This run uses the IHP SG13G2 PDK with a modified .lib file. The gates' delay, capacitance and power values were changed, so the results differ from those of the original IHP SG13G2. The other PDK files (.lef, .gds, wire RC) are unchanged.

<file path="config.mk">
export PLATFORM = ihp-sg13g2
export DESIGN_NAME = mem_rd_burst_responder
export DESIGN_NICKNAME = d
export VERILOG_FILES = /design/src/rtl/mem_axi_pkg.sv /design/src/rtl/mem_ar_fifo.sv /design/src/rtl/mem_rd_burst_responder.sv
export SDC_FILE = /design/constraint.sdc
export NUM_CORES = 1
export LEC_CHECK = 0
export ABC_AREA = 0
export BUFFER_PORTS_ARGS = -buffer_cell sg13g2_buf_2
export CORE_ASPECT_RATIO = 0.6
export CORE_MARGIN = 35
export CORE_UTILIZATION = 46
export CTS_CLUSTER_DIAMETER = 120
export DETAILED_ROUTE_END_ITERATION = 8
export LIB_FILES = /design/modified/sg13g2_stdcell_typ_1p20V_25C.lib
export PLACE_DENSITY = 0.66
export SYNTH_ARGS = -nofsm -noshare
export SYNTH_HDL_FRONTEND = slang
export SYNTH_HIERARCHICAL = 1
export SYNTH_SLANG_ARGS = --single-unit
export TNS_END_PERCENT = 10
</file>
<file path="constraint.sdc">
create_clock -name clk -period 4.55 [get_ports clk]
set_input_delay 0 -clock clk [delete_from_list [all_inputs] [get_ports clk]]
set_output_delay 0 -clock clk [all_outputs]
set_load 0.02 [all_outputs]
</file>
<file path="src/rtl/mem_axi_pkg.sv">
// Shared AXI read-side definitions for the memory responder: burst and response codes,
// line geometry and the responder FSM state type.
package mem_axi_pkg;

   typedef enum logic [1:0] {
      BURST_FIXED = 2'b00,
      BURST_INCR  = 2'b01,
      BURST_WRAP  = 2'b10
   } burst_e;

   localparam logic [1:0] RESP_OKAY   = 2'b00;
   localparam logic [1:0] RESP_SLVERR = 2'b10;

   localparam int BEATS_PER_LINE = 8;
   localparam int LINE_BYTES     = 64;
   localparam int BEAT_W         = 64;
   localparam int LINE_W         = BEATS_PER_LINE * BEAT_W;

   typedef enum logic [1:0] {
      IDLE,
      LOAD,
      SEND
   } rd_state_e;

   // Only full-line 64-bit WRAP bursts map onto the line buffer.
   function automatic logic is_legal_req(input logic [3:0] len, input logic [2:0] size,
                                         input logic [1:0] burst);
      return (len == 4'd7) && (size == 3'd3) && (burst == BURST_WRAP);
   endfunction

endpackage

</file>
<file path="src/rtl/mem_ar_fifo.sv">
// Small synchronous FIFO for queued AR requests; full/empty come straight from flops
// so the AR ready path has no combinational dependence on the pop side.
module mem_ar_fifo #(
   parameter int DEPTH = 4,
   parameter int WIDTH = 8
) (
   input  logic             clk,
   input  logic             rst_n,
   input  logic             push_i,
   input  logic [WIDTH-1:0] wdata_i,
   input  logic             pop_i,
   output logic [WIDTH-1:0] rdata_o,
   output logic             full_o,
   output logic             empty_o
);

   localparam int AW = $clog2(DEPTH);
   localparam logic [AW-1:0] PTR_ONE  = 1;
   localparam logic [AW:0]   CNT_ONE  = 1;
   localparam logic [AW:0]   CNT_FULL = (AW+1)'(DEPTH);

   logic [WIDTH-1:0] mem_q [DEPTH];
   logic [AW-1:0]    wptr_q, wptr_d;
   logic [AW-1:0]    rptr_q, rptr_d;
   logic [AW:0]      count_q, count_d;
   logic             full_q, full_d;
   logic             empty_q, empty_d;
   logic             do_push, do_pop;

   always_comb begin
      do_push = push_i && !full_q;
      do_pop  = pop_i && !empty_q;
      wptr_d  = wptr_q;
      rptr_d  = rptr_q;
      count_d = count_q;
      if (do_push) begin
         wptr_d = wptr_q + PTR_ONE;
      end
      if (do_pop) begin
         rptr_d = rptr_q + PTR_ONE;
      end
      if (do_push && !do_pop) begin
         count_d = count_q + CNT_ONE;
      end else if (!do_push && do_pop) begin
         count_d = count_q - CNT_ONE;
      end
      full_d  = (count_d == CNT_FULL);
      empty_d = (count_d == '0);
   end

   always_ff @(posedge clk) begin
      if (!rst_n) begin
         wptr_q  <= '0;
         rptr_q  <= '0;
         count_q <= '0;
         full_q  <= 1'b0;
         empty_q <= 1'b1;
      end else begin
         wptr_q  <= wptr_d;
         rptr_q  <= rptr_d;
         count_q <= count_d;
         full_q  <= full_d;
         empty_q <= empty_d;
      end
   end

   always_ff @(posedge clk) begin
      if (do_push) begin
         mem_q[wptr_q] <= wdata_i;
      end
   end

   assign rdata_o = mem_q[rptr_q];
   assign full_o  = full_q;
   assign empty_o = empty_q;

endmodule

</file>
<file path="src/rtl/mem_rd_burst_responder.sv">
// AXI R-channel responder: queues AR requests, reads one 64-byte line per request and
// returns it as 8 WRAP-ordered beats from the critical word; unsupported shapes get SLVERR.
module mem_rd_burst_responder
   import mem_axi_pkg::*;
#(
   parameter int AR_FIFO_DEPTH = 4,
   parameter int ID_W          = 4
) (
   input  logic              clk,
   input  logic              rst_n,
   input  logic              arvalid_i,
   output logic              arready_o,
   input  logic [31:0]       araddr_i,
   input  logic [ID_W-1:0]   arid_i,
   input  logic [3:0]        arlen_i,
   input  logic [2:0]        arsize_i,
   input  logic [1:0]        arburst_i,
   output logic              rvalid_o,
   input  logic              rready_i,
   output logic [63:0]       rdata_o,
   output logic [1:0]        rresp_o,
   output logic [ID_W-1:0]   rid_o,
   output logic              rlast_o,
   output logic              line_rden_o,
   output logic [25:0]       line_raddr_o,
   input  logic [LINE_W-1:0] line_rdata_i
);

   // Queue entry: {addr[31:3], id, len, legal}; byte-lane bits never affect a 64-bit beat.
   localparam int ENTRY_W = 29 + ID_W + 4 + 1;

   logic [ENTRY_W-1:0] push_entry;
   logic [ENTRY_W-1:0] head_entry;
   logic               fifo_full;
   logic               fifo_empty;
   logic               fifo_pop;
   logic [28:0]        head_addr;
   logic [ID_W-1:0]    head_id;
   logic [3:0]         head_len;
   logic               head_legal;
   logic               unused_addr_lsb;

   rd_state_e          state_q, state_d;
   logic [2:0]         off_q, off_d;
   logic [ID_W-1:0]    id_q, id_d;
   logic [3:0]         len_q, len_d;
   logic               err_q, err_d;
   logic [3:0]         cnt_q, cnt_d;
   logic [LINE_W-1:0]  line_q, line_d;
   logic [2:0]         beat_idx;
   logic               is_last;
   logic [BEAT_W-1:0]  line_words [BEATS_PER_LINE];

   assign unused_addr_lsb = ^araddr_i[2:0];
   assign push_entry = {araddr_i[31:3], arid_i, arlen_i,
                        is_legal_req(arlen_i, arsize_i, arburst_i)};

   mem_ar_fifo #(
      .DEPTH (AR_FIFO_DEPTH),
      .WIDTH (ENTRY_W)
   ) u_ar_fifo (
      .clk     (clk),
      .rst_n   (rst_n),
      .push_i  (arvalid_i),
      .wdata_i (push_entry),
      .pop_i   (fifo_pop),
      .rdata_o (head_entry),
      .full_o  (fifo_full),
      .empty_o (fifo_empty)
   );

   assign arready_o  = !fifo_full;
   assign head_addr  = head_entry[ENTRY_W-1 -: 29];
   assign head_id    = head_entry[ID_W+4:5];
   assign head_len   = head_entry[4:1];
   assign head_legal = head_entry[0];

   for (genvar gi = 0; gi < BEATS_PER_LINE; gi++) begin : g_words
      assign line_words[gi] = line_q[gi*BEAT_W +: BEAT_W];
   end

   always_comb begin
      state_d      = state_q;
      off_d        = off_q;
      id_d         = id_q;
      len_d        = len_q;
      err_d        = err_q;
      cnt_d        = cnt_q;
      line_d       = line_q;
      fifo_pop     = 1'b0;
      line_rden_o  = 1'b0;
      line_raddr_o = head_addr[28:3];
      rvalid_o     = 1'b0;
      rdata_o      = '0;
      rresp_o      = RESP_OKAY;
      rid_o        = '0;
      rlast_o      = 1'b0;
      beat_idx     = off_q + cnt_q[2:0];
      is_last      = (cnt_q == len_q);

      case (state_q)
         IDLE: begin
            if (!fifo_empty) begin
               fifo_pop = 1'b1;
               off_d    = head_addr[2:0];
               id_d     = head_id;
               len_d    = head_len;
               err_d    = !head_legal;
               cnt_d    = '0;
               if (head_legal) begin
                  line_rden_o = 1'b1;
                  state_d     = LOAD;
               end else begin
                  state_d     = SEND;
               end
            end
         end
         LOAD: begin
            line_d  = line_rdata_i;
            cnt_d   = '0;
            state_d = SEND;
         end
         SEND: begin
            // All beat outputs derive from flops, so they hold while the receiver stalls.
            rvalid_o = 1'b1;
            rid_o    = id_q;
            rlast_o  = is_last;
            if (err_q) begin
               rresp_o = RESP_SLVERR;
            end else begin
               rdata_o = line_words[beat_idx];
            end
            if (rready_i) begin
               cnt_d = cnt_q + 4'd1;
               if (is_last) begin
                  state_d = IDLE;
               end
            end
         end
         default: begin
            state_d = IDLE;
         end
      endcase
   end

   always_ff @(posedge clk) begin
      if (!rst_n) begin
         state_q <= IDLE;
         off_q   <= '0;
         id_q    <= '0;
         len_q   <= '0;
         err_q   <= 1'b0;
         cnt_q   <= '0;
      end else begin
         state_q <= state_d;
         off_q   <= off_d;
         id_q    <= id_d;
         len_q   <= len_d;
         err_q   <= err_d;
         cnt_q   <= cnt_d;
      end
   end

   always_ff @(posedge clk) begin
      line_q <= line_d;
   end

endmodule

</file>
<file path="ihp-sg13g2_excerpts/config.mk">
# Some lines of ihp-sg13g2/config.mk
# A value set with ?= is a default, which the design's own settings replace.
export DONT_USE_CELLS += \
sg13g2_lgcp_1 \
sg13g2_sighold \
sg13g2_slgcp_1 \
sg13g2_dfrbp_2
export IO_PLACER_V ?= Metal2
export IO_PLACER_H ?= Metal3
export MIN_ROUTING_LAYER    ?= Metal2
export MAX_ROUTING_LAYER    ?= Metal5
</file>
<file path="ihp-sg13g2_excerpts/tech.lef">
# Some lines of ihp-sg13g2/lef/sg13g2_tech.lef
LAYER Metal2
  TYPE ROUTING ;
  DIRECTION VERTICAL ;
  PITCH 0.48 ;
  WIDTH 0.20 ;
END Metal2
LAYER Metal3
  TYPE ROUTING ;
  DIRECTION HORIZONTAL ;
  PITCH 0.42 ;
  WIDTH 0.20 ;
END Metal3
LAYER Metal4
  TYPE ROUTING ;
  DIRECTION VERTICAL ;
  PITCH 0.48 ;
  WIDTH 0.20 ;
END Metal4
LAYER Metal5
  TYPE ROUTING ;
  DIRECTION HORIZONTAL ;
  PITCH 0.42 ;
  WIDTH 0.20 ;
END Metal5
# Some lines of ihp-sg13g2/lef/sg13g2_stdcell.lef
SITE CoreSite
  CLASS CORE ;
  SIZE 0.48 BY 3.78 ;
END CoreSite
</file>
<file path="ihp-sg13g2_excerpts/setRC.tcl">
# Some lines of ihp-sg13g2/setRC.tcl
# Resistance in kohm and capacitance in pF, per um of wire. Final timing uses extracted values instead.
set_layer_rc -layer Metal2 -resistance 2.53519E-03 -capacitance 1.69121E-04
set_layer_rc -layer Metal3 -resistance 1.54329E-03 -capacitance 1.82832E-04
set_layer_rc -layer Metal4 -resistance 6.31424E-04 -capacitance 1.66454E-04
set_layer_rc -layer Metal5 -resistance 6.84051E-04 -capacitance 8.57431E-05
set_wire_rc -signal -resistance 2.07259E-03 -capacitance 1.73072E-04
set_wire_rc -clock -resistance 2.48603E-03 -capacitance 1.44812E-04
</file>
<file path="ihp-sg13g2_excerpts/modified/cells.lib">
/* modified .lib: these are not the original PDK's values */
/* An excerpt, not the whole library; the values are the modified ones that the flow read. It holds,
   for a selection of cell families, the type with the most instances after synthesis of run 1. Some
   cells of the worst setup path after layout of run 1 are included. Delay tables are given for some
   arcs of that path, cut to the rows and columns near its slews and loads. Of an arc's conditions,
   only those that set its delay on the path are kept. The other tables are samples, cut to their
   first index points. Everything else is left out. */
/* /design/modified/sg13g2_stdcell_typ_1p20V_25C.lib (modified) */
library (sg13g2_stdcell_typ_1p20V_25C) {
  delay_model : table_lookup;
  capacitive_load_unit (1,pf);
  leakage_power_unit : "1pW";
  time_unit : "1ns";
  voltage_unit : "1V";
  nom_voltage : 1.2;
  power_lut_template (POWER_7x7ds1) {
    variable_1 : input_transition_time;
    variable_2 : total_output_net_capacitance;
  }
  lu_table_template (TIMING_DELAY_7x7ds1) {
    variable_1 : input_net_transition;
    variable_2 : total_output_net_capacitance;
  }
  power_lut_template (passive_POWER_7x1ds1) {
    variable_1 : input_transition_time;
  }
  cell (sg13g2_a21oi_1) {
    area : 9.072;
    cell_leakage_power : 137.372;
    pin (Y) {
      direction : "output";
      function : "!((A1*A2)+B1)";
    }
    pin (A1) {
      direction : "input";
      capacitance : 0.00373726;
      rise_capacitance : 0.00370254;
      fall_capacitance : 0.00377198;
    }
    pin (A2) {
      direction : "input";
      capacitance : 0.00378137;
      rise_capacitance : 0.00383882;
      fall_capacitance : 0.00372392;
    }
    pin (B1) {
      direction : "input";
      capacitance : 0.00356908;
      rise_capacitance : 0.00365651;
      fall_capacitance : 0.00348166;
    }
  }
  cell (sg13g2_a221oi_1) {
    area : 14.5152;
    pin (Y) {
      direction : "output";
      function : "!((A1*A2)+(B1*B2)+C1)";
      timing () {
        related_pin : "B2";
        timing_sense : negative_unate;
        timing_type : combinational;
        when : "(A1 * !A2 * B1 * !C1)";
        cell_rise (TIMING_DELAY_7x7ds1) {
          index_1 ("0.0966, 0.174, 0.3294");
          index_2 ("0.001, 0.0234, 0.039");
          values ( \
            "0.256182, 0.634669, 0.893331", \
            "0.296079, 0.684961, 0.943937", \
            "0.357311, 0.782059, 1.04579" \
          );
        }
      }
    }
    pin (A1) {
      direction : "input";
      capacitance : 0.00367852;
      rise_capacitance : 0.00364715;
      fall_capacitance : 0.00370989;
    }
    pin (A2) {
      direction : "input";
      capacitance : 0.00372306;
      rise_capacitance : 0.00378294;
      fall_capacitance : 0.0036632;
    }
    pin (B1) {
      direction : "input";
      capacitance : 0.00362642;
      rise_capacitance : 0.0036161;
      fall_capacitance : 0.00363673;
    }
    pin (B2) {
      direction : "input";
      capacitance : 0.00374553;
      rise_capacitance : 0.00382571;
      fall_capacitance : 0.00366537;
    }
    pin (C1) {
      direction : "input";
      capacitance : 0.00354132;
      rise_capacitance : 0.00363738;
      fall_capacitance : 0.00344525;
    }
  }
  cell (sg13g2_and2_1) {
    area : 9.072;
    cell_leakage_power : 187.15;
    pin (X) {
      direction : "output";
      function : "(A*B)";
      timing () {
        related_pin : "A";
        timing_sense : positive_unate;
        timing_type : combinational;
        cell_rise (TIMING_DELAY_7x7ds1) {
          index_1 ("0.0186, 0.0966, 0.174");
          index_2 ("0.001, 0.0234, 0.039");
          values ( \
            "0.0689494, 0.140485, 0.185936", \
            "0.102427, 0.174975, 0.220347", \
            "0.124395, 0.197803, 0.24341" \
          );
        }
      }
    }
    pin (A) {
      direction : "input";
      capacitance : 0.00322905;
      rise_capacitance : 0.00323135;
      fall_capacitance : 0.00322674;
    }
    pin (B) {
      direction : "input";
      capacitance : 0.00322087;
      rise_capacitance : 0.00328866;
      fall_capacitance : 0.00315308;
    }
  }
  cell (sg13g2_buf_1) {
    area : 7.2576;
    pin (X) {
      direction : "output";
      function : "A";
      timing () {
        related_pin : "A";
        timing_sense : positive_unate;
        timing_type : combinational;
        cell_rise (TIMING_DELAY_7x7ds1) {
          index_1 ("0.174, 0.3294");
          index_2 ("0.0234, 0.039");
          values ( \
            "0.286909, 0.360096", \
            "0.340543, 0.413592" \
          );
        }
      }
    }
    pin (A) {
      direction : "input";
      capacitance : 0.00215022;
      rise_capacitance : 0.00217809;
      fall_capacitance : 0.00212235;
    }
  }
  cell (sg13g2_buf_2) {
    area : 9.072;
    cell_leakage_power : 172.468;
    pin (X) {
      direction : "output";
      function : "A";
      timing () {
        related_pin : "A";
        timing_sense : positive_unate;
        timing_type : combinational;
        cell_rise (TIMING_DELAY_7x7ds1) {
          index_1 ("0.0186, 0.0966, 0.174, 0.3294");
          index_2 ("0.001, 0.0468, 0.078");
          values ( \
            "0.0941947, 0.212019, 0.285545", \
            "0.157094, 0.276735, 0.350179", \
            "0.197791, 0.319921, 0.393478", \
            "0.256691, 0.385925, 0.458284" \
          );
        }
      }
    }
    pin (A) {
      direction : "input";
      capacitance : 0.0024883;
      rise_capacitance : 0.00252985;
      fall_capacitance : 0.00244674;
    }
  }
  cell (sg13g2_dfrbpq_1) {
    area : 48.9888;
    cell_leakage_power : 673.881;
    pin (Q) {
      direction : "output";
      function : "IQ";
      timing () {
        related_pin : "CLK";
        timing_sense : non_unate;
        timing_type : rising_edge;
        cell_rise (TIMING_DELAY_7x7ds1) {
          index_1 ("0.0186, 0.0966, 0.174");
          index_2 ("0.001, 0.0234, 0.039, 0.0648");
          values ( \
            "0.248536, 0.352274, 0.421146, 0.53542", \
            "0.308274, 0.412926, 0.481983, 0.595687", \
            "0.349088, 0.453548, 0.522587, 0.636273" \
          );
        }
      }
    }
    pin (CLK) {
      direction : "input";
      capacitance : 0.00293586;
      rise_capacitance : 0.00314751;
      fall_capacitance : 0.00268893;
      internal_power () {
        rise_power (passive_POWER_7x1ds1) {
          index_1 ("0.0186, 0.0966, 0.174");
          values ( \
            "0.0159074, 0.0153511, 0.0153891" \
          );
        }
      }
    }
    pin (D) {
      direction : "input";
      capacitance : 0.0015048;
      rise_capacitance : 0.0014941;
      fall_capacitance : 0.0015155;
    }
    pin (RESET_B) {
      direction : "input";
      capacitance : 0.00539186;
      rise_capacitance : 0.00540239;
      fall_capacitance : 0.00538308;
    }
    ff (IQ,IQN) {
      clear : "RESET_B'";
      clocked_on : "CLK";
      next_state : "D";
    }
  }
  cell (sg13g2_inv_1) {
    area : 5.4432;
    cell_leakage_power : 49.1425;
    pin (Y) {
      direction : "output";
      function : "!(A)";
      timing () {
        related_pin : "A";
        timing_sense : negative_unate;
        timing_type : combinational;
        cell_rise (TIMING_DELAY_7x7ds1) {
          index_1 ("0.0186, 0.0966");
          index_2 ("0.001, 0.0234, 0.039");
          values ( \
            "0.0341374, 0.140929, 0.212707", \
            "0.0661234, 0.211449, 0.286088" \
          );
        }
      }
    }
    pin (A) {
      direction : "input";
      capacitance : 0.00364166;
      rise_capacitance : 0.00370738;
      fall_capacitance : 0.00357595;
    }
  }
  cell (sg13g2_mux2_1) {
    area : 18.144;
    cell_leakage_power : 214.315;
    pin (X) {
      direction : "output";
      function : "(!S*A0)+(S*A1)";
      timing () {
        related_pin : "A0";
        timing_sense : positive_unate;
        timing_type : combinational;
        cell_rise (TIMING_DELAY_7x7ds1) {
          index_1 ("0.0186, 0.0966");
          index_2 ("0.001, 0.0234, 0.039");
          values ( \
            "0.0839835, 0.159055, 0.206242", \
            "0.121735, 0.19716, 0.24445" \
          );
        }
      }
      internal_power () {
        related_pin : "S";
        rise_power (POWER_7x7ds1) {
          index_1 ("0.0186, 0.0966");
          index_2 ("0.001, 0.0234");
          values ( \
            "0.00953061, 0.00993024", \
            "0.0094347, 0.00981407" \
          );
        }
      }
    }
    pin (A0) {
      direction : "input";
      capacitance : 0.00283616;
      rise_capacitance : 0.00287947;
      fall_capacitance : 0.00279284;
    }
    pin (A1) {
      direction : "input";
      capacitance : 0.0029423;
      rise_capacitance : 0.00298544;
      fall_capacitance : 0.00289917;
    }
    pin (S) {
      direction : "input";
      capacitance : 0.00515132;
      rise_capacitance : 0.00519852;
      fall_capacitance : 0.00510411;
    }
  }
  cell (sg13g2_nand2_1) {
    area : 7.2576;
    cell_leakage_power : 97.4947;
    pin (Y) {
      direction : "output";
      function : "!(A*B)";
    }
    pin (A) {
      direction : "input";
      capacitance : 0.00256848;
      rise_capacitance : 0.0026056;
      fall_capacitance : 0.00253136;
    }
    pin (B) {
      direction : "input";
      capacitance : 0.00265053;
      rise_capacitance : 0.00275547;
      fall_capacitance : 0.00254558;
    }
  }
  cell (sg13g2_nand3_1) {
    area : 9.072;
    pin (Y) {
      direction : "output";
      function : "!(A*B*C)";
      timing () {
        related_pin : "B";
        timing_sense : negative_unate;
        timing_type : combinational;
        cell_fall (TIMING_DELAY_7x7ds1) {
          index_1 ("0.0186, 0.0966");
          index_2 ("0.001, 0.0234");
          values ( \
            "0.0810385, 0.286737", \
            "0.120537, 0.339059" \
          );
        }
      }
    }
    pin (A) {
      direction : "input";
      capacitance : 0.002563;
      rise_capacitance : 0.00259501;
      fall_capacitance : 0.00253098;
    }
    pin (B) {
      direction : "input";
      capacitance : 0.00267845;
      rise_capacitance : 0.00277227;
      fall_capacitance : 0.00258462;
    }
    pin (C) {
      direction : "input";
      capacitance : 0.00265146;
      rise_capacitance : 0.00275922;
      fall_capacitance : 0.0025437;
    }
  }
  cell (sg13g2_nor2b_1) {
    area : 9.072;
    cell_leakage_power : 173.243;
    pin (Y) {
      direction : "output";
      function : "!(A+!B_N)";
      timing () {
        related_pin : "A";
        timing_sense : negative_unate;
        timing_type : combinational;
        cell_rise (TIMING_DELAY_7x7ds1) {
          index_1 ("0.0186, 0.0966, 0.174");
          index_2 ("0.001, 0.0234, 0.039");
          values ( \
            "0.0430928, 0.205067, 0.315072", \
            "0.07107, 0.248099, 0.358244", \
            "0.0861519, 0.288898, 0.400781" \
          );
        }
      }
    }
    pin (A) {
      direction : "input";
      capacitance : 0.00254343;
      rise_capacitance : 0.00260772;
      fall_capacitance : 0.00247913;
    }
    pin (B_N) {
      direction : "input";
      capacitance : 0.00197136;
      rise_capacitance : 0.00199763;
      fall_capacitance : 0.00194509;
    }
  }
  cell (sg13g2_o21ai_1) {
    area : 9.072;
    cell_leakage_power : 153.234;
    pin (Y) {
      direction : "output";
      function : "!((A1+A2)*B1)";
      timing () {
        related_pin : "B1";
        timing_sense : negative_unate;
        timing_type : combinational;
        when : "(!A1 * A2)";
        cell_rise (TIMING_DELAY_7x7ds1) {
          index_1 ("0.174, 0.3294");
          index_2 ("0.001, 0.0234");
          values ( \
            "0.0875172, 0.25683", \
            "0.11236, 0.338206" \
          );
        }
      }
      internal_power () {
        related_pin : "B1";
        rise_power (POWER_7x7ds1) {
          index_1 ("0.0186, 0.0966");
          index_2 ("0.001, 0.0234");
          values ( \
            "0.00200232, 0.00260952", \
            "0.00182099, 0.00233046" \
          );
        }
      }
    }
    pin (A1) {
      direction : "input";
      capacitance : 0.00407958;
      rise_capacitance : 0.00419166;
      fall_capacitance : 0.00396749;
    }
    pin (A2) {
      direction : "input";
      capacitance : 0.00404213;
      rise_capacitance : 0.00426832;
      fall_capacitance : 0.00381593;
    }
    pin (B1) {
      direction : "input";
      capacitance : 0.00388365;
      rise_capacitance : 0.00399254;
      fall_capacitance : 0.00377476;
    }
  }
  cell (sg13g2_or3_1) {
    area : 12.7008;
    cell_leakage_power : 121.923;
    pin (X) {
      direction : "output";
      function : "(A+B+C)";
      timing () {
        related_pin : "B";
        timing_sense : positive_unate;
        timing_type : combinational;
        cell_rise (TIMING_DELAY_7x7ds1) {
          index_1 ("0.174, 0.3294");
          index_2 ("0.001, 0.0234");
          values ( \
            "0.135383, 0.208802", \
            "0.175327, 0.251243" \
          );
        }
      }
    }
    pin (A) {
      direction : "input";
      capacitance : 0.00241263;
      rise_capacitance : 0.00242247;
      fall_capacitance : 0.0024028;
    }
    pin (B) {
      direction : "input";
      capacitance : 0.0023507;
      rise_capacitance : 0.00238487;
      fall_capacitance : 0.00231652;
    }
    pin (C) {
      direction : "input";
      capacitance : 0.00223486;
      rise_capacitance : 0.00232443;
      fall_capacitance : 0.00214531;
    }
  }
  cell (sg13g2_tiehi) {
    area : 7.2576;
    cell_leakage_power : 69.0987;
    pin (L_HI) {
      direction : "output";
      function : "1";
    }
  }
  cell (sg13g2_xnor2_1) {
    area : 14.5152;
    cell_leakage_power : 169.447;
    pin (Y) {
      direction : "output";
      function : "!(A^B)";
      timing () {
        related_pin : "A";
        timing_sense : non_unate;
        timing_type : combinational;
        cell_rise (TIMING_DELAY_7x7ds1) {
          index_1 ("0.0186, 0.0966");
          index_2 ("0.001, 0.0234");
          values ( \
            "0.0892096, 0.305721", \
            "0.134378, 0.358476" \
          );
        }
      }
    }
    pin (A) {
      direction : "input";
      capacitance : 0.00545314;
      rise_capacitance : 0.00548533;
      fall_capacitance : 0.00542094;
    }
    pin (B) {
      direction : "input";
      capacitance : 0.00493566;
      rise_capacitance : 0.00495632;
      fall_capacitance : 0.004915;
    }
  }
}
</file>
(results with the modified .lib)
## The excerpt's cells in the synthesized netlist of run 1

Instances and area:

| cell type | number | area of all instances (sq um) |
|---|---|---|
| mux2_1 | 741 | 13444.7 |
| dfrbpq_1 | 693 | 33949.2 |
| o21ai_1 | 265 | 2404.1 |
| inv_1 | 136 | 740.3 |
| nand2_1 | 134 | 972.5 |
| a21oi_1 | 132 | 1197.5 |
| nor2b_1 | 130 | 1179.4 |
| buf_2 | 72 | 653.2 |
| nand3_1 | 69 | 626.0 |
| or3_1 | 59 | 749.3 |
| and2_1 | 23 | 208.7 |
| buf_1 | 16 | 116.1 |
| xnor2_1 | 11 | 159.7 |
| tiehi | 2 | 14.5 |
| a221oi_1 | 1 | 14.5 |
| other types (23) | 234 | 4991.1 |
| total | 2718 | 61420.8 |

## Slew, load and delay along the final worst setup path of run 1

Loads are pin plus wire capacitance. Wire resistance can move a delay away from a plain table lookup.

- Path type: register -> output
- Clock arrival at the launching flip-flop: 0.6172 ns

Arcs:

| cell type | arc | edges | wire delay to the input (ns) | input slew (ns) | fanout | output load (pF) | cell delay (ns) |
|---|---|---|---|---|---|---|---|
| dfrbpq_1 | CLK -> Q | rise -> rise | 0.0000 | 0.0434 | 7 | 0.0305 | 0.4024 |
| buf_1 | A -> X | rise -> rise | 0.0006 | 0.2052 | 6 | 0.0289 | 0.3233 |
| nand3_1 | C -> Y | rise -> fall | 0.0003 | 0.2091 | 2 | 0.0093 | 0.2473 |
| a221oi_1 | B2 -> Y | fall -> rise | 0.0000 | 0.1971 | 1 | 0.0036 | 0.3502 |
| buf_2 | A -> X | rise -> rise | 0.0000 | 0.2412 | 4 | 0.0225 | 0.2819 |
| buf_2 | A -> X | rise -> rise | 0.0006 | 0.1040 | 6 | 0.0751 | 0.3442 |
| buf_1 | A -> X | rise -> rise | 0.0072 | 0.2667 | 7 | 0.0351 | 0.3732 |
| buf_1 | A -> X | rise -> rise | 0.0002 | 0.2508 | 8 | 0.0332 | 0.3594 |
| or3_1 | B -> X | rise -> rise | 0.0002 | 0.2384 | 1 | 0.0034 | 0.1598 |
| nand3_1 | B -> Y | rise -> fall | 0.0000 | 0.0345 | 1 | 0.0139 | 0.2089 |
| o21ai_1 | B1 -> Y | fall -> rise | 0.0003 | 0.2114 | 1 | 0.0082 | 0.1525 |
| buf_2 | A -> X | rise -> rise | 0.0001 | 0.1675 | 1 | 0.0279 | 0.2655 |

- Arrival: 4.0961 ns
- Required time: 4.5500 ns
- Slack: 0.4539 ns

(results with the modified .lib)
==> results of run 1 <==
-- critical path, cell delays in order (launching register included) --
cell	delay (ns)
sg13g2_dfrbpq_1	0.40
sg13g2_buf_1	0.32
sg13g2_nand3_1	0.25
sg13g2_a221oi_1	0.35
sg13g2_buf_2	0.28
sg13g2_buf_2	0.34
sg13g2_buf_1	0.37
sg13g2_buf_1	0.36
sg13g2_or3_1	0.16
sg13g2_nand3_1	0.21
sg13g2_o21ai_1	0.15
sg13g2_buf_2	0.27
-- cell families after synthesis --
kind of cell / count (synthesis)
other cells: 3
mux: 779
buf+inv: 354
compound gates: 406
xor+xnor: 14
flops: 693
simple gates: 469
-- through the flow --
step | utilization, % | cells | power (mW) | worst slack (ns) | area [um2]
6_report | 64.88 | 4844 | 20.19 | 0.4539 | 85540
5_1_grt | 64.88 | 4844 | 20.64 | 0.008289 | 85540
3_3_place_gp | 54.10 | 4175 | 15.02 | 0.8581 | 71320
3_5_place_dp | 54.10 | 4175 | 15.05 | 0.8466 | 71320
4_1_cts | 64.86 | 4843 | 20.19 | 0.06799 | 85520
2_1_floorplan | - | 3409 | 14.48 | 2.386 | 66440
-- cell type report --
cell class,instances,area (um2)
multi-input combinational,1668,23070
inverter,138,769.3
tie,694,5037
clock buffer,114,5149
fill,5932,46310
timing repair buffer,1537,17570
sequential,693,33950
-- state kept, by name (all words and copies together) (netlist names), named ones only --
| name | cells |
|---|---|
| line_q | 512 |
| u_ar_fifo/mem_q | 152 |
| cnt_q | 4 |
| id_q | 4 |
| len_q | 4 |
| off_q | 3 |
| u_ar_fifo/count_q | 3 |
| state_q | 2 |
| u_ar_fifo/rptr_q | 2 |
| u_ar_fifo/wptr_q | 2 |
| err_q | 1 |
| u_ar_fifo/empty_o | 1 |
| u_ar_fifo/full_o | 1 |
-- routing by layer --
layer	vias to the layer above	track usage (%)	share of wire, %	wire, um
Metal3	411	19.70	49	81370
Metal1	13620	-	-	-
Metal2	12140	23.70	49	80990
Metal4	11	0.1704	1.6	2617
Metal5	-	0	0.11	178
-- how the worst max path moves through the flow --
stage	end	slack [ns]	cells past startpoint
after global placement	rdata_o[60]	0.86	9
final	rdata_o[3]	0.45	11
after CTS	rdata_o[60]	0.07	9
after detailed placement	rdata_o[60]	0.85	9
after global routing	rdata_o[5]	0.008	11
after floorplan	u_ar_fifo/count_q[1]	2.39	9
-- power breakdown --
group	switching [mW]	total, mW	internal [mW]
combinational	1.09	2.29	1.20
clock	1.89	4.99	3.10
sequential	0.207	12.9	12.7
total	3.18	20.2	17.0
-- synth_stat cells --
library cell     number
sg13g2_nor2b_2        1
sg13g2_buf_4         62
sg13g2_and4_1         1
sg13g2_inv_1        136
sg13g2_nor2_2         2
sg13g2_nand2_1      134
sg13g2_inv_4          1
sg13g2_nor2b_1      130
sg13g2_dfrbpq_1     693
sg13g2_or3_1         59
sg13g2_buf_2         72
sg13g2_buf_8         48
sg13g2_nand2_2        1
sg13g2_tielo          1
sg13g2_buf_1         16
sg13g2_nor3_1         5
sg13g2_nor4_1         1
sg13g2_nor3_2         2
sg13g2_mux2_1       741
sg13g2_mux4_1        38
sg13g2_nand3_1       69
sg13g2_tiehi          2
sg13g2_nor2_1        21
sg13g2_buf_16        18
sg13g2_nand4_1        1
sg13g2_nand2b_1       9
sg13g2_o21ai_1      265
sg13g2_and3_1         2
sg13g2_or3_2          5
sg13g2_a22oi_1        8
sg13g2_inv_8          1
sg13g2_a21oi_1      132
sg13g2_a221oi_1       1
sg13g2_nand3b_1       2
sg13g2_or2_2          1
sg13g2_xor2_1         3
sg13g2_and2_1        23
sg13g2_xnor2_1       11
-- timing repair --
| action | 4_1_cts | 5_1_grt |
|---|---|---|
| setup buffers | 0 | 1 |
| hold buffers | 554 | 0 |
| resized for setup | 0 | 5 |
| hold endpoints to repair | 679 | 0 |
| setup endpoints to repair | 0 | 47 |
==> metrics list, run 1 <==
- The flow ran to the end, but the final reports show violations.
- Violations in the final reports: max-fanout violations
* Pwr dens: 236.1 nW/um2
* Maximum number of pins on one net before global-route repair: 17
* Number of buffers created by CTS: 104
* Count of distinct cell types in the synthesized netlist: 38
* Commonest cells after routing, fill and taps aside: sg13g2_mux2_1 (741), sg13g2_dfrbpq_1 (693), sg13g2_tiehi (693), sg13g2_buf_2 (684), sg13g2_dlygate4sd3_1 (554)
* Mapped Cells: 2718
* I/O pins: 661
- Total of buffers placed on input and output ports: 656
- Top cell type by total area after synthesis: sg13g2_dfrbpq_1
- The clock reaches the later pin of the worst-skew pair after 0.63 ns.
- Starting DRT DRC Count: 1346
* Hold Path End: line_q[243]
* Combinational family with the most area after synthesis: multiplexers
- Cell types with the largest area share after synthesis: sg13g2_dfrbpq_1 (55%), sg13g2_mux2_1 (22%), sg13g2_o21ai_1 (3.9%), sg13g2_mux4_1 (2.4%), sg13g2_a21oi_1 (1.9%)
- Maximum vdd drop: 9309 uV
* DR pass1 iterations: 7
- In this run the deepest clock path goes through 3 buffers.
- Measured against its own limit, the worst slew margin works out to 70.61%.
- After floorplanning, the core was divided into 74 placement rows.
* Xor/xnor cell area share of the yosys netlist: 0.3309%
- Path class of the lowest-slack min-delay path: input port to flip-flop
* Layout-stage area growth over the synthesis result: 39.27%
- Leakage power of the design: 4185 nW
* Fraction of layout instances using a drive strength above 1: 16.97%
* Area fraction in compound gates after synthesis: 6.029%
- Count of nets left with antenna violations after detail routing: 0
- The worst setup path is captured at an output port.
- Initial Util: 46.58%
- Die footprint: 191300 um2
- Most common library cell in the layout ignoring fill and taps: sg13g2_mux2_1
- DR DRC count: 0
- Multiplexer share of the synthesized area: 24.25%
- In this run the number of H-tree levels came out at 4.
* Worst setup path startpoint: cnt_q[0]
* Final Hold Slack: 0.2781 ns
* Number of clock sinks: 693
- Slack of the worst reg-to-reg path: 1.27 ns
- The total area inside the core boundary comes to 131800 um2.
- RSZ-0062 raised after global routing: no
- Synthesis inferred 693 register bits.
- For the worst setup path, the data arrival time is 4.10 ns.
- The routed layout has 26180 vias.
- After detailed routing, the total wire length is 165200 um.
* Tcrit/Tclk final: 90.02%
- Launching element type of the critical path: flip-flop
- In the routed layout, each cell is associated on average with a via count of 5.405.
- Dpl hpwl: 122900 um
- Average cell area after synthesis: 22.60 um2
- Height of the die: 353.0 um
- Routed wirelength normalized by instance count: 34.10 um
* Initial antenna violation count: 2
- Max-cap violation count: 0
* Final hold violations: 0
- Routability-driven placement finished with a final weighted congestion of 0.6084.
- The design received a total of 0 well taps at floorplan.
- Summed instance area of the synthesized netlist: 61420 um2
* Max-fanout violation count: 1
* Top cell type's share of synthesized area: 55.27%
- Post-CTS clock slew at the launch and capture registers of the worst setup and hold paths: 0.05 ns
- The worst hold path passes through 3 cells.
* Upper clock frequency limit: 0.2441 GHz
- Final worst clock skew: 0.01143 ns
* Die outline width: 541.7 um
* Proportion of synthesized chip area in sequential cells: 55.27%
- Data on the critical path is required at its endpoint by 4.55 ns.
* Simple logic cell fraction of the synthesized area: 6.942%
- Crit path max fanout: 8
- Global router's overall resource usage: 10.82%
* Worst R2R Start: state_q[1]
- Wire length of the first global-routing pass: 235000 um
* Nets@finish: 5397
- Root buffer selected by CTS: sg13g2_buf_16
* TritonCTS clock tree: done
- Capturing point of the worst reg2reg path: line_q[417]
- Number of pins with negative max-slew slack in the final report: 0
- Final min period: 4.096 ns
- At the pin with the least slew margin, the transition time is 0.7369 ns.
- The number of global-route vias before repair was 28810.
- Setup TNS after final layout: 0 ns
- Ant. Diodes: 0
* Beginning of the worst hold path: line_rdata_i[243]
* Yosys warns: 4
- Worst Reg2Reg Path Length in Cells: 7
- Global route overflow: 0
- The critical path is of the flip-flop to output port type.
- Setup violations remaining at the end of the flow were counted as 0.
(Power assumes the default switching activity.)
==> inputs of run 2 (changes only) <==
--- a/config.mk
+++ b/config.mk
@@ -12,8 +12,10 @@
 export CORE_UTILIZATION = 46
 export CTS_CLUSTER_DIAMETER = 120
 export DETAILED_ROUTE_END_ITERATION = 8
+export GPL_TIMING_DRIVEN = 0
 export LIB_FILES = /design/modified/sg13g2_stdcell_typ_1p20V_25C.lib
 export PLACE_DENSITY = 0.66
+export SKIP_CTS_REPAIR_TIMING = 1
 export SYNTH_ARGS = -nofsm -noshare
 export SYNTH_HDL_FRONTEND = slang
 export SYNTH_HIERARCHICAL = 1
(results with the modified .lib)
==> metrics list, run 2 (synthesis gave the netlist of run 1 again) <==
* Status: finished with violations
* Violations in the final reports: max-fanout violations
- The total wirelength of the detailed-routed design was 194200 um (+18%).
- Core region area: 131800 um2 (unchanged)
- Most common library cell in the layout ignoring fill and taps: sg13g2_buf_2
- Placed instance area: 73740 um2 (+3.4%)
- The average routed wire per standard cell was 39.48 um (+16%).
* Final min period: 4.242 ns (+0.1454 ns)
- The clock share of power was 24.5% (-0.2 points).
- The max-capacitance violation count came to 0 (unchanged).
- Fraction of layout instances using a drive strength above 1: 20.55% (+3.6 points)
* Count of nets left with antenna violations after detail routing: 0 (unchanged)
- The number of buffers created by CTS is 104 (unchanged).
* Worst slew margin: 65.65% (-5.0 points)
* Slew at the pin closest to its max-slew limit: 0.8614 ns (+0.1245 ns)
- The setup violation total in the final timing report was 0 (unchanged).
- Nets@finish: 5472 (+1.4%)
* Total length of routed Metal3 wires: 101200 um (+24%)
- Number of clock sinks: 693 (unchanged)
- Cell type with the highest occurrence count on the critical path: sg13g2_buf_8
* Die outline width: 541.7 um (unchanged)
- Endpoint required time on the critical path: 4.55 ns (about the same)
- The total buffers and inverters traversed by the critical path was 9 (+3).
- The total overflow reported by the global router came to 0 (unchanged).
- Max FFs per register: 512 (unchanged)
- The critical path's largest stage delay was 0.38 ns (-0.02 ns).
* Sw power: 3.449 mW (+8.3%)
- The chip height was 353.0 um (unchanged).
* Post-CTS clock slew at the launch and capture registers of the worst setup and hold paths: 0.05 ns (about the same)
* Root buffer selected by CTS: sg13g2_buf_16
- Dpl hpwl: 150700 um (+23%)
- The weighted congestion at the end of routability-driven global placement was 0.6083 (about the same).
* List of cells traversed by the critical path: buf_8 > buf_8 > buf_1 > xnor2_1 > buf_8 > buf_8 > buf_4 > buf_8 > buf_1 > a21oi_1 > mux2_1 > o21ai_1 > buf_2
* Total number of vias: 26960 (+3.0%)
* Launching element type of the critical path: flip-flop
- The number of global-route vias before repair is 26750 (-7.2%).
- Per-cell via count in the routed design: 5.480 (+1.4%)
- From synthesis to final layout, the design area changed by 43.37%.
* Switching Fraction: 16.71% (+0.94 points)
* Critical setup path kind: flip-flop to output port
- Pwr dens: 234.4 nW/um2 (-0.69%)
* Wire length of the first global-routing pass: 241600 um (+2.8%)
- Regs by FF count: line_q x512, u_ar_fifo/mem_q x152
- Global router's overall resource usage: 11.74% (+0.92 points)
- The internal power component was 17.19 mW (+1.1%).
- Final hold violations: 0 (unchanged)
- Maximum vdd drop: 4315 uV (-54%)
* Tcrit/Tclk final: 93.22% (+3.2 points)
- Starting DRT DRC Count: 1460 (+8.5%)
- Endpoint type of the worst setup path: output port
* Final Hold Slack: 0.2721 ns (-0.006024 ns)
* Share of power burned in registers: 62.6% (-1.4 points)
- The wire length on Metal4 is 3291 um (+26%).
- Row cnt: 74 (unchanged)
* Commonest cells after routing, fill and taps aside: sg13g2_buf_2 (744), sg13g2_mux2_1 (741), sg13g2_dfrbpq_1 (693), sg13g2_tiehi (693), sg13g2_dlygate4sd3_1 (554)
* Deepest level of the CTS H-tree: 4 (unchanged)
* Worst skew pair latency: 0.64 ns (about the same)
- Data arrival time at the worst-slack endpoint: 4.24 ns (+0.14 ns)
* Total of buffers placed on input and output ports: 656 (unchanged)
* Final instance area: 88060 um2 (+2.9%)
- The starting density of the core came to 46.58% (unchanged).
- Buffers from clock root to sink, at most: 3 (unchanged)
- Number of pins with negative max-slew slack in the final report: 0 (unchanged)
- The worst slack at placement is -0.2891 ns (-1.136 ns).
- The combinational share of power was 13.0% (+1.7 points).
- Ant. Diodes: 0 (unchanged)
* Crit path max fanout: 8 (unchanged)
* TritonCTS clock tree: done
- I/O pins: 661 (unchanged)
* CP max stage cell: sg13g2_buf_1
* Upper clock frequency limit: 0.2358 GHz (-3.4%)
- Initial antenna violation count: 0 (-2)
* Max-fanout violation count: 1 (unchanged)
- DR pass1 iterations: 5 (-2)
- Setup TNS after final layout: 0 ns (unchanged)
* Final setup margin: 0.3085 ns (-0.1454 ns)
- The pin count of the biggest net entering global routing came to 17 (unchanged).
- Tap cell count: 0 (unchanged)
* Leakage power of the design: 4049 nW (-3.2%)
- The worst clock skew on the final layout came to 0.01844 ns (+0.007008 ns).
- The Metal2 wire length is 89550 um (+11%).
- The die area is 191300 um2 (unchanged).
- Path class of the lowest-slack min-delay path: input port to flip-flop
* Most flop-heavy register: line_q
- The remaining design rule violation count was 0 (unchanged).
- On the critical path the largest part of the delay comes from buffers and inverters.
==> run 2: changes by cell type in the layout (fill, tap and decap cells not counted), sizes merged <==
cell  delta
buf     +75
==> run 2: cell type report <==
cell class / instances / area, um2
repair buffers: 1396 / 16450
tie cells: 694 / 5037
fillers: 5850 / 43790
flip-flops and latches: 693 / 33950
inverters: 138 / 769.3
plain buffers: 216 / 3618
multi-input cells: 1668 / 23080
clock buffers: 114 / 5149
==> run 2: power by group through the flow <==
stage	clock, mW	sequential (mW)	combinational (mW)
floorplan	0	13.0	1.48
global placement	0	13.1	2.19
detailed placement	0	13.1	2.37
CTS	5.03	12.9	2.38
global route	5.26	12.9	2.86
finish	5.05	12.9	2.68
==> run 2: routing by layer <==
layer	vias to the layer above	track usage, %	share of wire (%)
Metal1	13760	-	-
Metal2	12700	22.59	46
Metal3	497	23.95	52
Metal4	6	0.07243	1.7
Metal5	-	0.03851	0.089
==> run 2: worst paths after layout <==
| check | startpoint | endpoint | slack, ns | cells after the start |
|---|---|---|---|---|
| hold reg to reg | line_q[489] | line_q[489] | 0.46 | 1 |
| setup reg to reg | state_q[1] | line_q[396] | 0.80 | 10 |
| hold / removal | line_rdata_i[144] | line_q[144] | 0.27 | 3 |
| setup / recovery | cnt_q[0] | rdata_o[9] | 0.31 | 13 |
==> run 2: worst min-delay path, cell delays in order <==
cell,delay (ns)
sg13g2_dlygate4sd3_1,0.58
sg13g2_buf_2,0.14
sg13g2_mux2_1,0.09
==> run 2: through the flow <==
stage	power (mW)	utilization, %	cells
floorplan	14.48	-	3409
global placement	15.26	54.90	4065
detailed placement	15.45	55.93	4251
CTS	20.33	59.83	4365
global route	21.06	66.79	4919
finish	20.64	66.79	4919
==> inputs of run 3 (changes only) <==
--- a/config.mk
+++ b/config.mk
@@ -5,7 +5,7 @@
 export SDC_FILE = /design/constraint.sdc
 export NUM_CORES = 1
 export LEC_CHECK = 0
-export ABC_AREA = 0
+export ABC_AREA = 1
 export BUFFER_PORTS_ARGS = -buffer_cell sg13g2_buf_2
 export CORE_ASPECT_RATIO = 0.6
 export CORE_MARGIN = 35
(results with the modified .lib)
==> metrics list, run 3 <==
* Final Non-Filler Cells: 5355 (+8.9%)
* Area occupied by registers: 33950 um2 (unchanged)
* Upper clock frequency limit: 0.2394 GHz (+1.6%)
- Final core utilization: 65.87% (-0.92 points)
- Filler cells: 6358 (+8.7%)
- I/O pins: 661 (unchanged)
- Mapped Cells: 3114 (+15%)
* Total of buffers placed on input and output ports: 656 (unchanged)
* Cell types with the largest area share after synthesis: sg13g2_dfrbpq_1 (52%), sg13g2_mux2_1 (14%), sg13g2_nor3_2 (10%), sg13g2_nor2_1 (5.4%), sg13g2_a21oi_1 (3.4%)
- The mean cell area of the mapped netlist came to 20.77 um2 (-8.1%).
- The die area is 199800 um2 (+4.4%).
- Regs by FF count: line_q x512, u_ar_fifo/mem_q x152
- Total number of vias: 29740 (+10%)
- Core region area: 139000 um2 (+5.4%)
* Top cell type by total area after synthesis: sg13g2_dfrbpq_1
- The flow ran to the end, but the final reports show violations.
* Post-CTS clock slew at the launch and capture registers of the worst setup and hold paths: 0.05 ns (about the same)
- Global route overflow: 0 (unchanged)
- Wire length of the first global-routing pass: 264900 um (+9.6%)
- The total power came to 33.13 mW (+60%).
- The later-pin clock latency in the skew report came to 0.64 ns (about the same).
* Crit path max fanout: 8 (unchanged)
- The number of placement rows is 76 (+2.7%).
- The total number of yosys warnings came to 4 (unchanged).
- The worst clock skew on the final layout is 0.01440 ns (-0.004042 ns).
- Cell type with the highest occurrence count on the critical path: sg13g2_buf_16
* Number of clock sinks: 693 (unchanged)
- The setup violation total in the final timing report came to 0 (unchanged).
- The worst slack at placement was -0.2756 ns (+0.01348 ns).
- Path class of the lowest-slack min-delay path: input port to flip-flop
- The first-pass iteration count of the detailed router came to 5 (unchanged).
* Number of buffers created by CTS: 104 (unchanged)
- Buffers from clock root to sink, at most: 3 (unchanged)
- Max-cap violation count: 0 (unchanged)
- The critical path is of the flip-flop to output port type.
- Root buffer selected by CTS: sg13g2_buf_16
- DR DRC count: 0 (unchanged)
- Dpl hpwl: 166800 um (+11%)
* Proportion of synthesized chip area in sequential cells: 52.48% (-2.8 points)
* Tcrit/Tclk final: 91.79% (-1.4 points)
* Layout-stage area growth over the synthesis result: 41.52%
- Pwr dens: 361.8 nW/um2 (+54%)
- The library cell used most frequently in the layout, excluding fill and tap cells, is sg13g2_buf_2.
- Number of global-route vias before repair: 29710 (+11%)
- Routed wirelength normalized by instance count: 39.90 um (+1.1%)
- Initial antenna violation count: 3 (+3)
* Register bit count reported by yosys: 693 (unchanged)
* Top cell type's share of synthesized area: 52.48% (-2.8 points)
* Final Hold Slack: 0.2660 ns (-0.006039 ns)
* Launching element type of the critical path: flip-flop
- Maximum vdd drop: 9646 uV (+120%)
* Height of the die: 360.5 um (+2.1%)
* Tap cell count: 0 (unchanged)
- Final setup margin: 0.3735 ns (+0.06503 ns)
* Setup TNS after final layout: 0 ns (unchanged)
- Slew at the pin closest to its max-slew limit: 0.9180 ns (+0.05664 ns)
- The remaining max-slew budget at the tightest pin came to 63.39% (-2.3 points).
- Initial Util: 46.54% (about the same)
- The total area of multi-input combinational cells is 26010 um2 (+13%).
- Count of distinct cell types in the synthesized netlist: 33 (-13%)
- The cell area after placement is 77280 um2 (+4.8%).
- Endpoint required time on the critical path: 4.55 ns (about the same)
- By count the netlist is led by sg13g2_dfrbpq_1 (693), sg13g2_mux2_1 (512), sg13g2_nor2_1 (478).
* Max FFs per register: 512 (unchanged)
- Final min period: 4.176 ns (-0.06503 ns)
- Leaving out fill and tap cells, the most frequent cells in the layout are sg13g2_buf_2 (758), sg13g2_dfrbpq_1 (693), sg13g2_tiehi (693), sg13g2_dlygate4sd3_1 (555), sg13g2_mux2_1 (512).
- Global router's overall resource usage: 12.29% (+0.55 points)
- For this design, the slowest cell found on the critical path is sg13g2_buf_2.
- The number of cells in the design after placement was 4685 (+10%).
- Endpoint type of the worst setup path: output port
- Violations in the final reports: max-fanout violations
* Count of nets left with antenna violations after detail routing: 0 (unchanged)
- By instance count, the leading cell after synthesis is sg13g2_dfrbpq_1.
- Maximum number of pins on one net before global-route repair: 17 (unchanged)
- The x dimension of the die was 554.1 um (+2.3%).
- Ranked by flip-flop count, first place goes to line_q.
- Nets@finish: 5907 (+7.9%)
* List of cells traversed by the critical path: buf_16 > nand2_2 > o21ai_1 > nor2b_2 > nor2_2 > buf_8 > buf_16 > buf_2 > buf_16 > buf_1 > nor2_1 > nor3_1 > nor3_2 > nor3_2 > buf_2
- Final instance area: 91550 um2 (+4.0%)
- Summed instance area of the synthesized netlist: 64690 um2 (+5.3%)
* Starting DRT DRC Count: 1766 (+21%)
- The number of failing hold endpoints at the final stage came to 0 (unchanged).
- The cell leakage power was 4399 nW (+8.6%).
- The total count of max-transition violations in the final report is 0 (unchanged).
* Final GP Congestion: 0.5969 (-1.9%)
- Fraction of layout instances using a drive strength above 1: 29.44% (+8.9 points)
- Max-fanout violation count: 1 (unchanged)
* Data arrival time at the worst-slack endpoint: 4.18 ns (-0.06 ns)
* TritonCTS clock tree: done
- The detail-routed via count per cell was 5.554 (+1.4%).
* Biggest cell delay along the critical path: 0.48 ns (+0.10 ns)
- Detailed Route WL: 213700 um (+10%)
* Most common flop cell mapped by yosys: sg13g2_dfrbpq_1
- The depth of the CTS H-tree was 4 (unchanged).
run 3: cell types whose count changed after synthesis, sizes merged, moves of 63 or more:
| cell | before | now |
|---|---|---|
| nor2b | 131 | 11 |
| a21oi | 132 | 241 |
| nor3 | 7 | 533 |
| nand3 | 69 | 0 |
| inv | 138 | 75 |
| nor2 | 23 | 636 |
| o21ai | 265 | 16 |
| or3 | 64 | 0 |
| mux2 | 741 | 512 |
run 3: where the power goes:
part	switching [mW]	internal, mW	total, mW
Sequential	1.08	17.4	18.5
Combinational	5.01	4.60	9.60
Clock	1.95	3.10	5.05
Total	8.04	25.1	33.1
run 3: final cells by class:
type / instances / share of cell area, %
clock buffer: 114 / 5.624
antenna: 1 / 0.005945
inverter: 75 / 0.4598
multi-input combinational: 2099 / 28.41
sequential: 693 / 37.08
tie: 694 / 5.501
buffer: 244 / 4.691
timing repair buffer: 1435 / 18.23
run 3: logic make-up after synthesis:
family                    count (synthesis)  synth area share, %
and+or+nand+nor                        1282                21.38
xor gates and xnor gates                  8               0.1795
DFF                                     693                52.48
other                                     3              0.03366
AOI/OAI and AO/OA                       297                4.281
buffers and inverters                   319                7.289
muxes                                   512                14.36
run 3: path summary, 6_finish.rpt:
check	to	cells after the start	from	slack, ns
worst max-delay path	rdata_o[42]	15	cnt_q[0]	0.37
worst min-delay path	line_q[435]	3	line_rdata_i[435]	0.27
worst max register to register	u_ar_fifo/mem_q[2][21]	8	u_ar_fifo/full_o	1.16
worst min register to register	line_q[257]	1	line_q[257]	0.46
run 3: worst max-delay path, delay by kind of cell (launching register included):
family                 cells  cell delay (ns)
buffers and inverters      7             1.86
and+or+nand+nor            7             1.10
AOI/OAI and AO/OA          1             0.24
DFF                        1             0.34
run 3: routing by layer:
metal / part of all wire, % / vias to the layer above / wire, um / GRT usage [%]
Metal1: - / 15000 / - / -
Metal2: 44 / 14050 / 94810 / 22.53
Metal3: 53 / 666 / 113900 / 25.97
Metal4: 2.0 / 27 / 4352 / 0.05094
Metal5: 0.28 / - / 593 / 0.1147
